## config.mk

```make
export PLATFORM = ihp-sg13g2
export DESIGN_NAME = pifo_deq_ctrl
export DESIGN_NICKNAME = d
export VERILOG_FILES = /design/src/rtl/pifo_deq_ctrl_pkg.sv /design/src/rtl/pifo_deq_buf.sv /design/src/rtl/pifo_deq_ctrl.sv
export SDC_FILE = /design/constraint.sdc
export NUM_CORES = 1
export LEC_CHECK = 0
export BUFFER_PORTS_ARGS = -buffer_cell sg13g2_buf_1
export CORE_MARGIN = 24
export CORE_UTILIZATION = 26
export CTS_BUF_LIST = sg13g2_buf_4 sg13g2_buf_8 sg13g2_buf_16
export DETAILED_ROUTE_END_ITERATION = 10
export GPL_TIMING_DRIVEN = 1
export RECOVER_POWER = 50
export SETUP_SLACK_MARGIN = 0.5
export SLEW_MARGIN = 20
export SYNTH_ARGS = -nofsm -noshare
export SYNTH_HDL_FRONTEND = slang
export SYNTH_SLANG_ARGS = --single-unit
```

## constraint.sdc

```tcl
create_clock -name clk -period 1.9 [get_ports clk]
set_clock_uncertainty 0.15 [all_clocks]
set_input_delay 0.19 -clock clk [delete_from_list [all_inputs] [get_ports clk]]
set_output_delay 0.19 -clock clk [all_outputs]
set_load 0.005 [all_outputs]
```

## src/rtl/pifo_deq_ctrl_pkg.sv

```systemverilog
// Shared widths and FSM encoding for the PIFO dequeue controller.
package pifo_deq_ctrl_pkg;
  localparam int PIFO_RANK_WIDTH = 8;
  localparam int PIFO_META_WIDTH = 8;

  typedef enum logic {
    ST_IDLE = 1'b0,
    ST_WAIT = 1'b1
  } deq_state_t;
endpackage

```

## src/rtl/pifo_deq_buf.sv

```systemverilog
// Two-entry FIFO with the oldest entry held in a head register.
module pifo_deq_buf
  import pifo_deq_ctrl_pkg::*;
#(
  parameter int WIDTH = PIFO_RANK_WIDTH + PIFO_META_WIDTH
) (
  input  logic             clk,
  input  logic             rstn,
  input  logic             push,
  input  logic             pop,
  input  logic [WIDTH-1:0] din,
  output logic [WIDTH-1:0] head,
  output logic [1:0]       count
);
  logic [WIDTH-1:0] tail;

  always_ff @(posedge clk) begin
    if (!rstn) begin
      head  <= '0;
      tail  <= '0;
      count <= 2'd0;
    end else begin
      case ({push, pop})
        2'b10: begin
          // a push into a full buffer is dropped; the controller never issues one
          if (count == 2'd0) begin
            head  <= din;
            count <= 2'd1;
          end else if (count == 2'd1) begin
            tail  <= din;
            count <= 2'd2;
          end
        end
        2'b01: begin
          if (count != 2'd0) begin
            head  <= tail;
            count <= count - 2'd1;
          end
        end
        2'b11: begin
          if (count == 2'd2) begin
            head <= tail;
            tail <= din;
          end else begin
            head  <= din;
            count <= 2'd1;
          end
        end
        default: ;
      endcase
    end
  end
endmodule

```

## src/rtl/pifo_deq_ctrl.sv

```systemverilog
// Pops the PIFO head into a 2-entry output buffer and streams it out with
// optional pacing between beats.
//   state   | meaning
//   ST_IDLE | may issue a remove when the PIFO has a head and the buffer has room
//   ST_WAIT | PIFO head is updating after a remove; no remove issued
module pifo_deq_ctrl
  import pifo_deq_ctrl_pkg::*;
#(
  parameter int RANK_WIDTH = PIFO_RANK_WIDTH,
  parameter int META_WIDTH = PIFO_META_WIDTH,
  parameter int PIFO_LAT   = 1,
  parameter int GAP_WIDTH  = 8
) (
  input  logic                  clk,
  input  logic                  rstn,
  input  logic                  deq_en,
  input  logic [GAP_WIDTH-1:0]  min_gap,
  input  logic                  pifo_valid,
  input  logic [RANK_WIDTH-1:0] pifo_rank,
  input  logic [META_WIDTH-1:0] pifo_meta,
  output logic                  pifo_remove,
  output logic                  m_valid,
  input  logic                  m_ready,
  output logic [RANK_WIDTH-1:0] m_rank,
  output logic [META_WIDTH-1:0] m_meta,
  output logic [1:0]            occupancy
);
  localparam int LAT_W = (PIFO_LAT > 1) ? $clog2(PIFO_LAT) : 1;

  deq_state_t                       state;
  logic [LAT_W-1:0]                 lat_cnt;
  logic [GAP_WIDTH-1:0]             gap_cnt;
  logic [RANK_WIDTH+META_WIDTH-1:0] head;
  logic                             handshake;
  logic                             has_room;

  assign m_valid     = (occupancy != 2'd0) && (gap_cnt == '0);
  assign handshake   = m_valid & m_ready;
  // a full buffer still accepts when its head leaves on the same edge
  assign has_room    = (occupancy != 2'd2) | handshake;
  assign pifo_remove = rstn & (state == ST_IDLE) & pifo_valid & deq_en & has_room;
  assign {m_rank, m_meta} = head;

  always_ff @(posedge clk) begin
    if (!rstn) begin
      state   <= ST_IDLE;
      lat_cnt <= '0;
    end else begin
      case (state)
        ST_IDLE: begin
          if (pifo_remove) begin
            state   <= ST_WAIT;
            lat_cnt <= LAT_W'(PIFO_LAT - 1);
          end
        end
        ST_WAIT: begin
          if (lat_cnt == '0) state <= ST_IDLE;
          else               lat_cnt <= lat_cnt - 1'b1;
        end
        default: state <= ST_IDLE;
      endcase
    end
  end

  always_ff @(posedge clk) begin
    if (!rstn)               gap_cnt <= '0;
    else if (handshake)      gap_cnt <= min_gap;
    else if (gap_cnt != '0)  gap_cnt <= gap_cnt - 1'b1;
  end

  pifo_deq_buf #(
    .WIDTH(RANK_WIDTH + META_WIDTH)
  ) u_buf (
    .clk   (clk),
    .rstn  (rstn),
    .push  (pifo_remove),
    .pop   (handshake),
    .din   ({pifo_rank, pifo_meta}),
    .head  (head),
    .count (occupancy)
  );
endmodule

```

==> results.toml, run 1 <==
[clock_tree]
clock_path_buffers = 2
cts.reportedPaths.clkPinSlew_ns = 0.05
clock_latency_ns = 0.23
cts_tree = "done"
cts_buffers = 9
cts.sinks = 43
cts_root_buffer = "buf_4"
htreeDepth = 3

[timing]
min_period_ns = 1.60
worstMarginPinSlew_ns = 0.337
max_slew_margin_pct = 86.6
final_hold_viol_count = 0
setup_ws_ns = 0.301
rsz0062_at_grt = "yes"
fmax_mhz = 626
drv_fanout = 0
report.final.setup_viol = 0
setup_tns_ns = 0
final_max_slew_viol_count = 0
fin_crit_sh_pct = 84.1

[yosys]
synth_top_area_cell = "dfrbpq_1"
yosysWarningCount = 1
ys_seq_elements = 43
syn_inst = 229
synth-seq-area-share_pct = 51.7
synth_top_area_share_pct = 51.7
synth_area_mm2 = 0.00407
synth_cell_types = 27
synthTopCellsByArea = "dfrbpq_1 52%, mux2_1 7.1%, a221oi_1 6.4%, o21ai_1 6.0%, and3_1 5.0%"
syn_area_per_cell_um2 = 17.8

[floorplanning]
fp.dieW_um = 173
die_h_um = 173
io_pins = 49
die_area_mm2 = 0.0300
num_rows = 32
start_util_pct = 27.0
core-area_mm2 = 0.0151
num_tap_cells = 0

[place]
io_buffers = 48
gp_congestion = 0.504
hpwlAfterDp_um = 6740
post-place-ws_ns = 0.291

[routing]
top_layer_used = "Metal4"
drt-metal2-wl_um = 5000
wl_metal4_um = 244
drtAntennaViolNets = 0
num_vias = 2069
wl_metal3_um = 4240
drc_errors = 0
viasPerCell = 5.58
drt_iter0_drc = 144
drt_first_pass_iters = 4
drt_wl_total_um = 9480
wl_per_cell_um = 25.6

[grt]
overflow = 0
grt_pass1_wl_um = 14200
antenna_found_initial = 0
grt_max_degree = 9
first_global_vias = 2096
grt_util_all_layers_pct = 4.25

[pwr]
p_sw_mw = 0.531
comb_power_share_pct = 22.6
pwr-share-clk_pct = 17.2
power.static_leakage_nw = 628
swShare_pct = 23.0
p_int_mw = 1.77
seqPwrFrac_pct = 60.2
power_density_mw_per_mm2 = 431
vdd_drop_max_mv = 7.43

[job]
cap_violations = 0

[setup_path]
worstPathMaxFanout = 7
start_kind = "register"
path_cells = "or4_1 -> buf_4 -> nor3_1 -> nor2_1 -> buf_1 -> a221oi_1 -> nor2_1"
cpMostUsedCell = "nor2_1"
slowest_delay_ns = 0.29
path_buf_inv = 2
endpoint_kind = "register"
required_ns = 1.86
cp.arrival_ns = 1.56
crit_type = "register to register"
crit_family = "simple AND/OR/NAND/NOR gates"
crit_slowest_cell = "nor3_1"

[final_layout]
fill_cells = 1005
nets = 397
drive_gt1_share_pct = 9.16
insertedDiodeCount = 0
mostFrequentLayoutCells = "78 x buf_1, 43 x tiehi, 37 x dfrbpq_1, 27 x o21ai_1, 25 x nor2_1"
layout_commonest_cell = "buf_1"
area_growth_syn_to_layout_pct = 31.3

[run_status]
status = "complete, no violations"

[min_path]
hp-class = "input pin to register"
==> cells in the mapped netlist <==
library cell,number
or2_1,5
nand4_1,1
xor2_1,2
dfrbpq_1,43
nor3_2,1
o21ai_1,27
nor2_1,25
buf_1,12
buf_8,1
a21oi_1,10
nor4_1,2
nand3_1,2
a221oi_1,18
or3_1,2
buf_4,2
nor3_1,4
and2_1,17
mux2_1,16
tiehi,1
nor2b_1,2
inv_1,5
xnor2_1,1
nand2b_1,5
buf_2,3
nand2_1,4
or4_1,2
and3_1,16
==> cells by family after synthesis <==
kind of cell,Yosys count,synth area share (%)
AO/OA/AOI/OAI,55,14.7
multiplexers,16,7.13
other,1,0.178
buffers and inverters,23,4.77
XOR/XNOR,3,1.07
flip-flops,43,51.7
AND/OR/NAND/NOR,88,20.5
==> worst paths after layout <==
kind / to / slack [ns] / start / cells past startpoint
worst max-delay path: u_buf.head[4] / 0.30 / gap_cnt[5] / 7
worst min-delay path: u_buf.tail[3] / 0.02 / pifo_meta[3] / 2
worst max register to register: u_buf.head[4] / 0.30 / gap_cnt[5] / 7
worst min register to register: gap_cnt[0] / 0.17 / gap_cnt[0] / 1
==> layout make-up <==
type	count	area [um^2]	share of cell area, %
clock inverters	5	27.2	0.509
repair buffers	104	956	17.9
multi-input cells	162	1780	33.2
clock buffers	9	131	2.44
tie cells	43	312	5.84
flip-flops and latches	43	2120	39.6
inverters	5	27.2	0.509
==> stage by stage <==
step                cells  utilization [%]  hold slack (ns)  power (mW)  instance area, um^2
floorplan             271                -            0.126        1.65                 4390
global route          371             35.4          0.00333        2.41                 5350
detailed placement    320             31.1            0.165        1.76                 4700
finish                371             35.4           0.0198        2.31                 5350
CTS                   357             34.4          0.00593        2.25                 5200
global placement      320             31.1            0.145        1.75                 4700
==> sequential cells by signal, indices dropped and copies added (netlist names) <==
name         cells
gap_cnt          8
state            1
u_buf.head      16
u_buf.count      2
u_buf.tail      16
==> metal layers <==
layer	vias to the layer above	track usage [%]
Metal1	1093	-
Metal2	923	10.5
Metal3	53	6.85
Metal4	0	0.0291
Metal5	-	0
==> repair_timing <==
item                                   CTS  global route
setup endpoints to repair               32            37
pin swaps                               20            15
endpoints found under the hold margin    7             4
setup buffers                           16            10
gates resized for setup                 29             8
hold buffers                             7             4
==> power by group through the flow <==
stage	combinational [mW]	sequential (mW)	clock (mW)
6_report	0.521	1.39	0.396
4_1_cts	0.444	1.39	0.410
2_1_floorplan	0.259	1.39	0
5_1_grt	0.574	1.39	0.446
3_3_place_gp	0.351	1.40	0
3_5_place_dp	0.358	1.40	0
No activity file was read; power rests on OpenSTA's default activity.
==> run 2: changes to the inputs <==
- ABC_AREA: default -> 1
- clock period: 1.9 -> 1.35 ns (I/O delays scaled with it)
==> run 2 against run 1 <==
Net effect:
- sequential power is 41% higher
- register-to-register slack worse by 0.64 ns
- synthesized area is 4.6% higher
- global-route usage is 0.36 points higher
- final cell count is 32% higher
- the run now ends with setup timing unresolved
- synthesized cell count is 37% higher
- non-clock buffer count is 30 higher
- largest cell class unchanged
- die area is 3.3% higher
- total power is 50% higher
==> results.toml, run 2 <==
[run_status]
status = "complete, but fails checks"
violations = "setup timing"

[grt]
antenna_found_initial = 0
first_global_vias = 2541
grt_max_degree = 9
grt_util_all_layers_pct = 4.61
grt_pass1_wl_um = 16000
overflow = 0

[timing]
max_slew_margin_pct = 92.1
final_hold_viol_count = 0
drv_fanout = 0
fin_crit_sh_pct = 125
report.final.setup_viol = 44
setup_tns_ns = -12.81
worstMarginPinSlew_ns = 0.197
final_max_slew_viol_count = 0
rsz0062_at_grt = "yes"
min_period_ns = 1.69
fmax_mhz = 592
setup_ws_ns = -0.341

[clock_tree]
cts_root_buffer = "buf_4"
cts_tree = "done"
cts.reportedPaths.clkPinSlew_ns = 0.05
clock_path_buffers = 2
clock_latency_ns = 0.23
cts.sinks = 43
htreeDepth = 3
cts_buffers = 9

[floorplanning]
fp.dieW_um = 176
die_h_um = 176
die_area_mm2 = 0.0310
io_pins = 49
num_tap_cells = 0
num_rows = 33
start_util_pct = 26.8
core-area_mm2 = 0.0159

[routing]
drtAntennaViolNets = 0
wl_per_cell_um = 21.3
drt_first_pass_iters = 4
drt_iter0_drc = 94
viasPerCell = 4.97
drc_errors = 0
drt_wl_total_um = 10400
num_vias = 2424

[yosys]
synthFlopType = "dfrbpq_1"
syn_area_per_cell_um2 = 13.6
synth_top_area_share_pct = 49.4
ys_seq_elements = 43
synth.most_common_cell = "nand2_1"
synthTopCellsByArea = "dfrbpq_1 49%, nand2_1 14%, nand3_1 11%, inv_1 5.9%, a21oi_1 4.0%"
yosysWarningCount = 1
synth_cell_types = 21
synthTopCellsByCount = "80 x nand2_1, 51 x nand3_1, 46 x inv_1"
syn_inst = 313
synth_area_mm2 = 0.00426
synth-seq-area-share_pct = 49.4
synth_top_area_cell = "dfrbpq_1"

[pwr]
power.static_leakage_nw = 632
power_density_mw_per_mm2 = 557
vdd_drop_max_mv = 6.11

[place]
hpwlAfterDp_um = 7770
gp_congestion = 0.484
io_buffers = 48

[setup_path]
slowest_delay_ns = 0.19
crit_type = "register to register"
path_buf_inv = 3
cpMostUsedCell = "nand2_2"
start_kind = "register"
worstPathMaxFanout = 7
crit_slowest_cell = "dfrbpq_2"
endpoint_kind = "register"
cp.arrival_ns = 1.66
path_cells = "nor2_2 -> buf_1 -> buf_1 -> nand3_1 -> nor3_2 -> nand3_1 -> nor3_2 -> nand2_2 -> nand2_2 -> nand2_2 -> buf_8 -> nand2_2 -> nor2b_2"
crit_family = "simple AND/OR/NAND/NOR gates"
required_ns = 1.32

[final_layout]
layout_commonest_cell = "buf_1"
final_util_pct = 38.9
drive_gt1_share_pct = 20.5
area_growth_syn_to_layout_pct = 45.4
reg.largest.list = "u_buf.head (16), u_buf.tail (16), gap_cnt (8)"
mostFrequentLayoutCells = "84 x buf_1, 57 x nand2_1, 51 x inv_1, 51 x nand3_1, 43 x tiehi"
nets = 514
insertedDiodeCount = 0

[min_path]
hp-class = "input pin to register"

[job]
cap_violations = 0
==> run 2: cell types whose count changed after synthesis, moves of 9 or more <==
| cell | delta |
|---|---|
| a21oi_1 | +9 |
| a221oi_1 | -16 |
| and2_1 | -17 |
| and3_1 | -15 |
| inv_1 | +41 |
| mux2_1 | -16 |
| nand2_1 | +76 |
| nand3_1 | +49 |
| nor2_1 | -16 |
| nor2b_1 | +17 |
| o21ai_1 | -20 |
==> run 2: worst min-delay path, delay by kind of cell <==
kind / cells / cell delay (ns)
buffers and inverters: 2 / 0.09
and+or+nand+nor: 3 / 0.14
==> run 2: timing repair <==
item	in CTS	in global routing
gates resized for setup	56	36
setup buffers	13	7
endpoints found under the setup margin	47	56
hold endpoints to repair	8	0
pin swaps	6	10
hold buffers	8	0
==> run 2: final timing paths <==
path                 startpoint       endpoint  slack (ns)  cells after the start
setup / recovery     gap_cnt[1]  u_buf.tail[1]       -0.34                     13
hold / removal     pifo_meta[6]  u_buf.tail[6]        0.02                      5
setup reg to reg     gap_cnt[1]  u_buf.tail[1]       -0.34                     13
hold reg to reg   u_buf.head[9]  u_buf.head[9]        0.15                      2
==> run 2: where the power goes <==
part / switching, mW / internal [mW]
Combinational: 0.470 / 0.466
Sequential: 0.0450 / 1.91
Clock: 0.300 / 0.256
==> run 2: final cells by class <==
type / count / area [um^2]
clock buffers: 9 / 131
clock inverters: 5 / 27.2
fillers: 1058 / 9730
inverters: 46 / 250
multi-input cells: 208 / 1940
flip-flops and latches: 43 / 2120
tie cells: 43 / 312
repair buffers: 134 / 1420
==> run 2: per-layer routing <==
layer / wire length, um / share of wire [%] / global-route usage, %
Metal2: 5770 / 55 / 11.7
Metal3: 4450 / 43 / 7.26
Metal4: 187 / 1.8 / 0
Metal5: 0 / 0 / 0
==> run 2: kinds of logic (layout without fill, tap and decap cells) <==
logic type	Yosys count	count (layout)	synth area share (%)
xor gates and xnor gates	4	4	1.36
buffers and inverters	61	194	8.43
AOI/OAI and AO/OA	29	29	6.47
and+or+nand+nor	175	175	34.1
other	1	43	0.170
DFF	43	43	49.4
==> run 2: metrics by stage <==
step	worst slack [ns]	power [mW]	instances	hold slack, ns	cell area (um^2)
floorplan	-0.224	2.38	355	0.0927	4590
CTS	-0.298	3.38	481	0.00699	6000
global route	-0.495	3.64	488	0.0168	6200
global placement	-0.213	2.67	446	0.144	5310
finish	-0.341	3.45	488	0.0187	6200
detailed placement	-0.217	2.67	446	0.144	5310
==> run 3: changes to the inputs <==
- CELL_PAD_IN_SITES_DETAIL_PLACEMENT: default -> 0
- CELL_PAD_IN_SITES_GLOBAL_PLACEMENT: default -> 2
- PLACE_DENSITY_LB_ADDON: default -> 0.1
==> run 3 against run 2 <==
Net effect:
- the run still ends with setup timing unresolved
- largest cell class unchanged
- combinational power grew 18%
- first-iteration DRC count shrank 30%
- critical endpoint is now gap_cnt[3]
- die area is the same
==> results.toml, run 3 (same netlist as run 2, synthesis figures left out) <==
[routing]
num_vias = 2359
drt_first_pass_iters = 4
drtAntennaViolNets = 0
drt_iter0_drc = 66
drt_wl_total_um = 10600
viasPerCell = 4.75
drc_errors = 0
wl_per_cell_um = 21.3

[final_layout]
mostFrequentLayoutCells = "90 x buf_1, 51 x inv_1, 51 x nand3_1, 45 x nand2_1, 43 x tiehi"
final_area_mm2 = 0.00635
insertedDiodeCount = 0
drive_gt1_share_pct = 22.1
finalNonFillerCells = 497
reg.largest.list = "u_buf.head (16), u_buf.tail (16), gap_cnt (8)"
area_growth_syn_to_layout_pct = 49.0
layout_commonest_cell = "buf_1"
final_util_pct = 39.9
nets = 523

[setup_path]
cp.arrival_ns = 1.62
reg2regPathDepth = 16
worstPathMaxFanout = 2
required_ns = 1.29
start_kind = "register"
crit_type = "register to register"
timing.rr.start = "gap_cnt[1]"
endpoint_kind = "register"
worstSetupStartpoint = "gap_cnt[1]"

[floorplanning]
io_pins = 49
fp.dieW_um = 176
num_rows = 33
core-area_mm2 = 0.0159
die_h_um = 176
die_area_mm2 = 0.0310
num_tap_cells = 0
start_util_pct = 26.8

[place]
post-place-ws_ns = -0.252
placed_cell_area_mm2 = 0.00538
dp.cells = 442
gp_congestion = 0.478
io_buffers = 48
hpwlAfterDp_um = 8090

[clock_tree]
clock_latency_ns = 0.23
cts.reportedPaths.clkPinSlew_ns = 0.05
cts_root_buffer = "buf_4"
cts.sinks = 43
cts_tree = "done"
htreeDepth = 3
cts_buffers = 9
clock_path_buffers = 2

[min_path]
hp-class = "input pin to register"
hold_depth = 5
hold_start = "pifo_meta[4]"

[timing]
report.final.setup_viol = 44
max_slew_margin_pct = 91.7
worstMarginPinSlew_ns = 0.209
setup_tns_ns = -10.42
setup_ws_ns = -0.326
final_hold_viol_count = 0
rsz0062_at_grt = "yes"
final_max_slew_viol_count = 0
min_period_ns = 1.68
fin_crit_sh_pct = 124
whs_ns = 0.0296
fmax_mhz = 597
drv_fanout = 0

[job]
cap_violations = 0

[pwr]
power_density_mw_per_mm2 = 570
total_power_mw = 3.62
vdd_drop_max_mv = 8.59
power.static_leakage_nw = 617

[grt]
grt_max_degree = 9
top_usage_layer = "Metal2"
antenna_found_initial = 0
first_global_vias = 2607
overflow = 0
grtUsagemetal2_pct = 12.4
grt_pass1_wl_um = 16900
grt_util_all_layers_pct = 4.91
gr-usage-metal4_pct = 0
metal3_usage_pct = 7.79

[run_status]
status = "complete, but fails checks"
violations = "setup timing"
run 3: changes by cell type in the layout (fill, tap and decap cells not counted), sizes merged:
cell,before,now
buf,135,144
run 3: report_power, final:
part           total [mW]  switching [mW]  internal (mW)
Sequential           1.95          0.0387           1.91
Clock               0.568           0.311          0.257
Combinational        1.10           0.515          0.586
run 3: repair_timing:
action	in CTS	in global routing
endpoints found under the setup margin	47	55
hold buffers	8	0
setup buffers	25	8
resized for setup	46	47
pin swaps	6	9
hold endpoints to repair	8	0
run 3: final timing paths:
kind / end / slack, ns
max: gap_cnt[3] / -0.33
min: u_buf.head[4] / 0.03
max reg2reg: gap_cnt[3] / -0.33
min reg2reg: u_buf.head[7] / 0.15
run 3: layout make-up:
cell class | count | area (um^2)
Inverter | 46 | 250
Clock inverter | 5 | 27.2
Multi-Input combinational cell | 208 | 1950
Tie cell | 43 | 312
Timing Repair Buffer | 143 | 1550
Fill cell | 1109 | 9580
Clock buffer | 9 | 131
Sequential cell | 43 | 2120
run 3: critical path, stage by stage, from the launching register on:
cell	delay [ns]
dfrbpq_2	0.19
nor2_2	0.06
buf_2	0.08
nand3_1	0.11
buf_1	0.10
buf_2	0.07
buf_2	0.07
buf_1	0.06
buf_1	0.06
buf_1	0.06
buf_1	0.06
buf_1	0.06
buf_1	0.06
buf_1	0.06
buf_1	0.07
buf_2	0.08
a221oi_1	0.13
run 3: per-layer routing:
| metal | vias up | wire, um |
|---|---|---|
| Metal5 | - | 0 |
| Metal4 | 0 | 68 |
| Metal3 | 16 | 4620 |
| Metal2 | 996 | 5900 |
| Metal1 | 1347 | - |
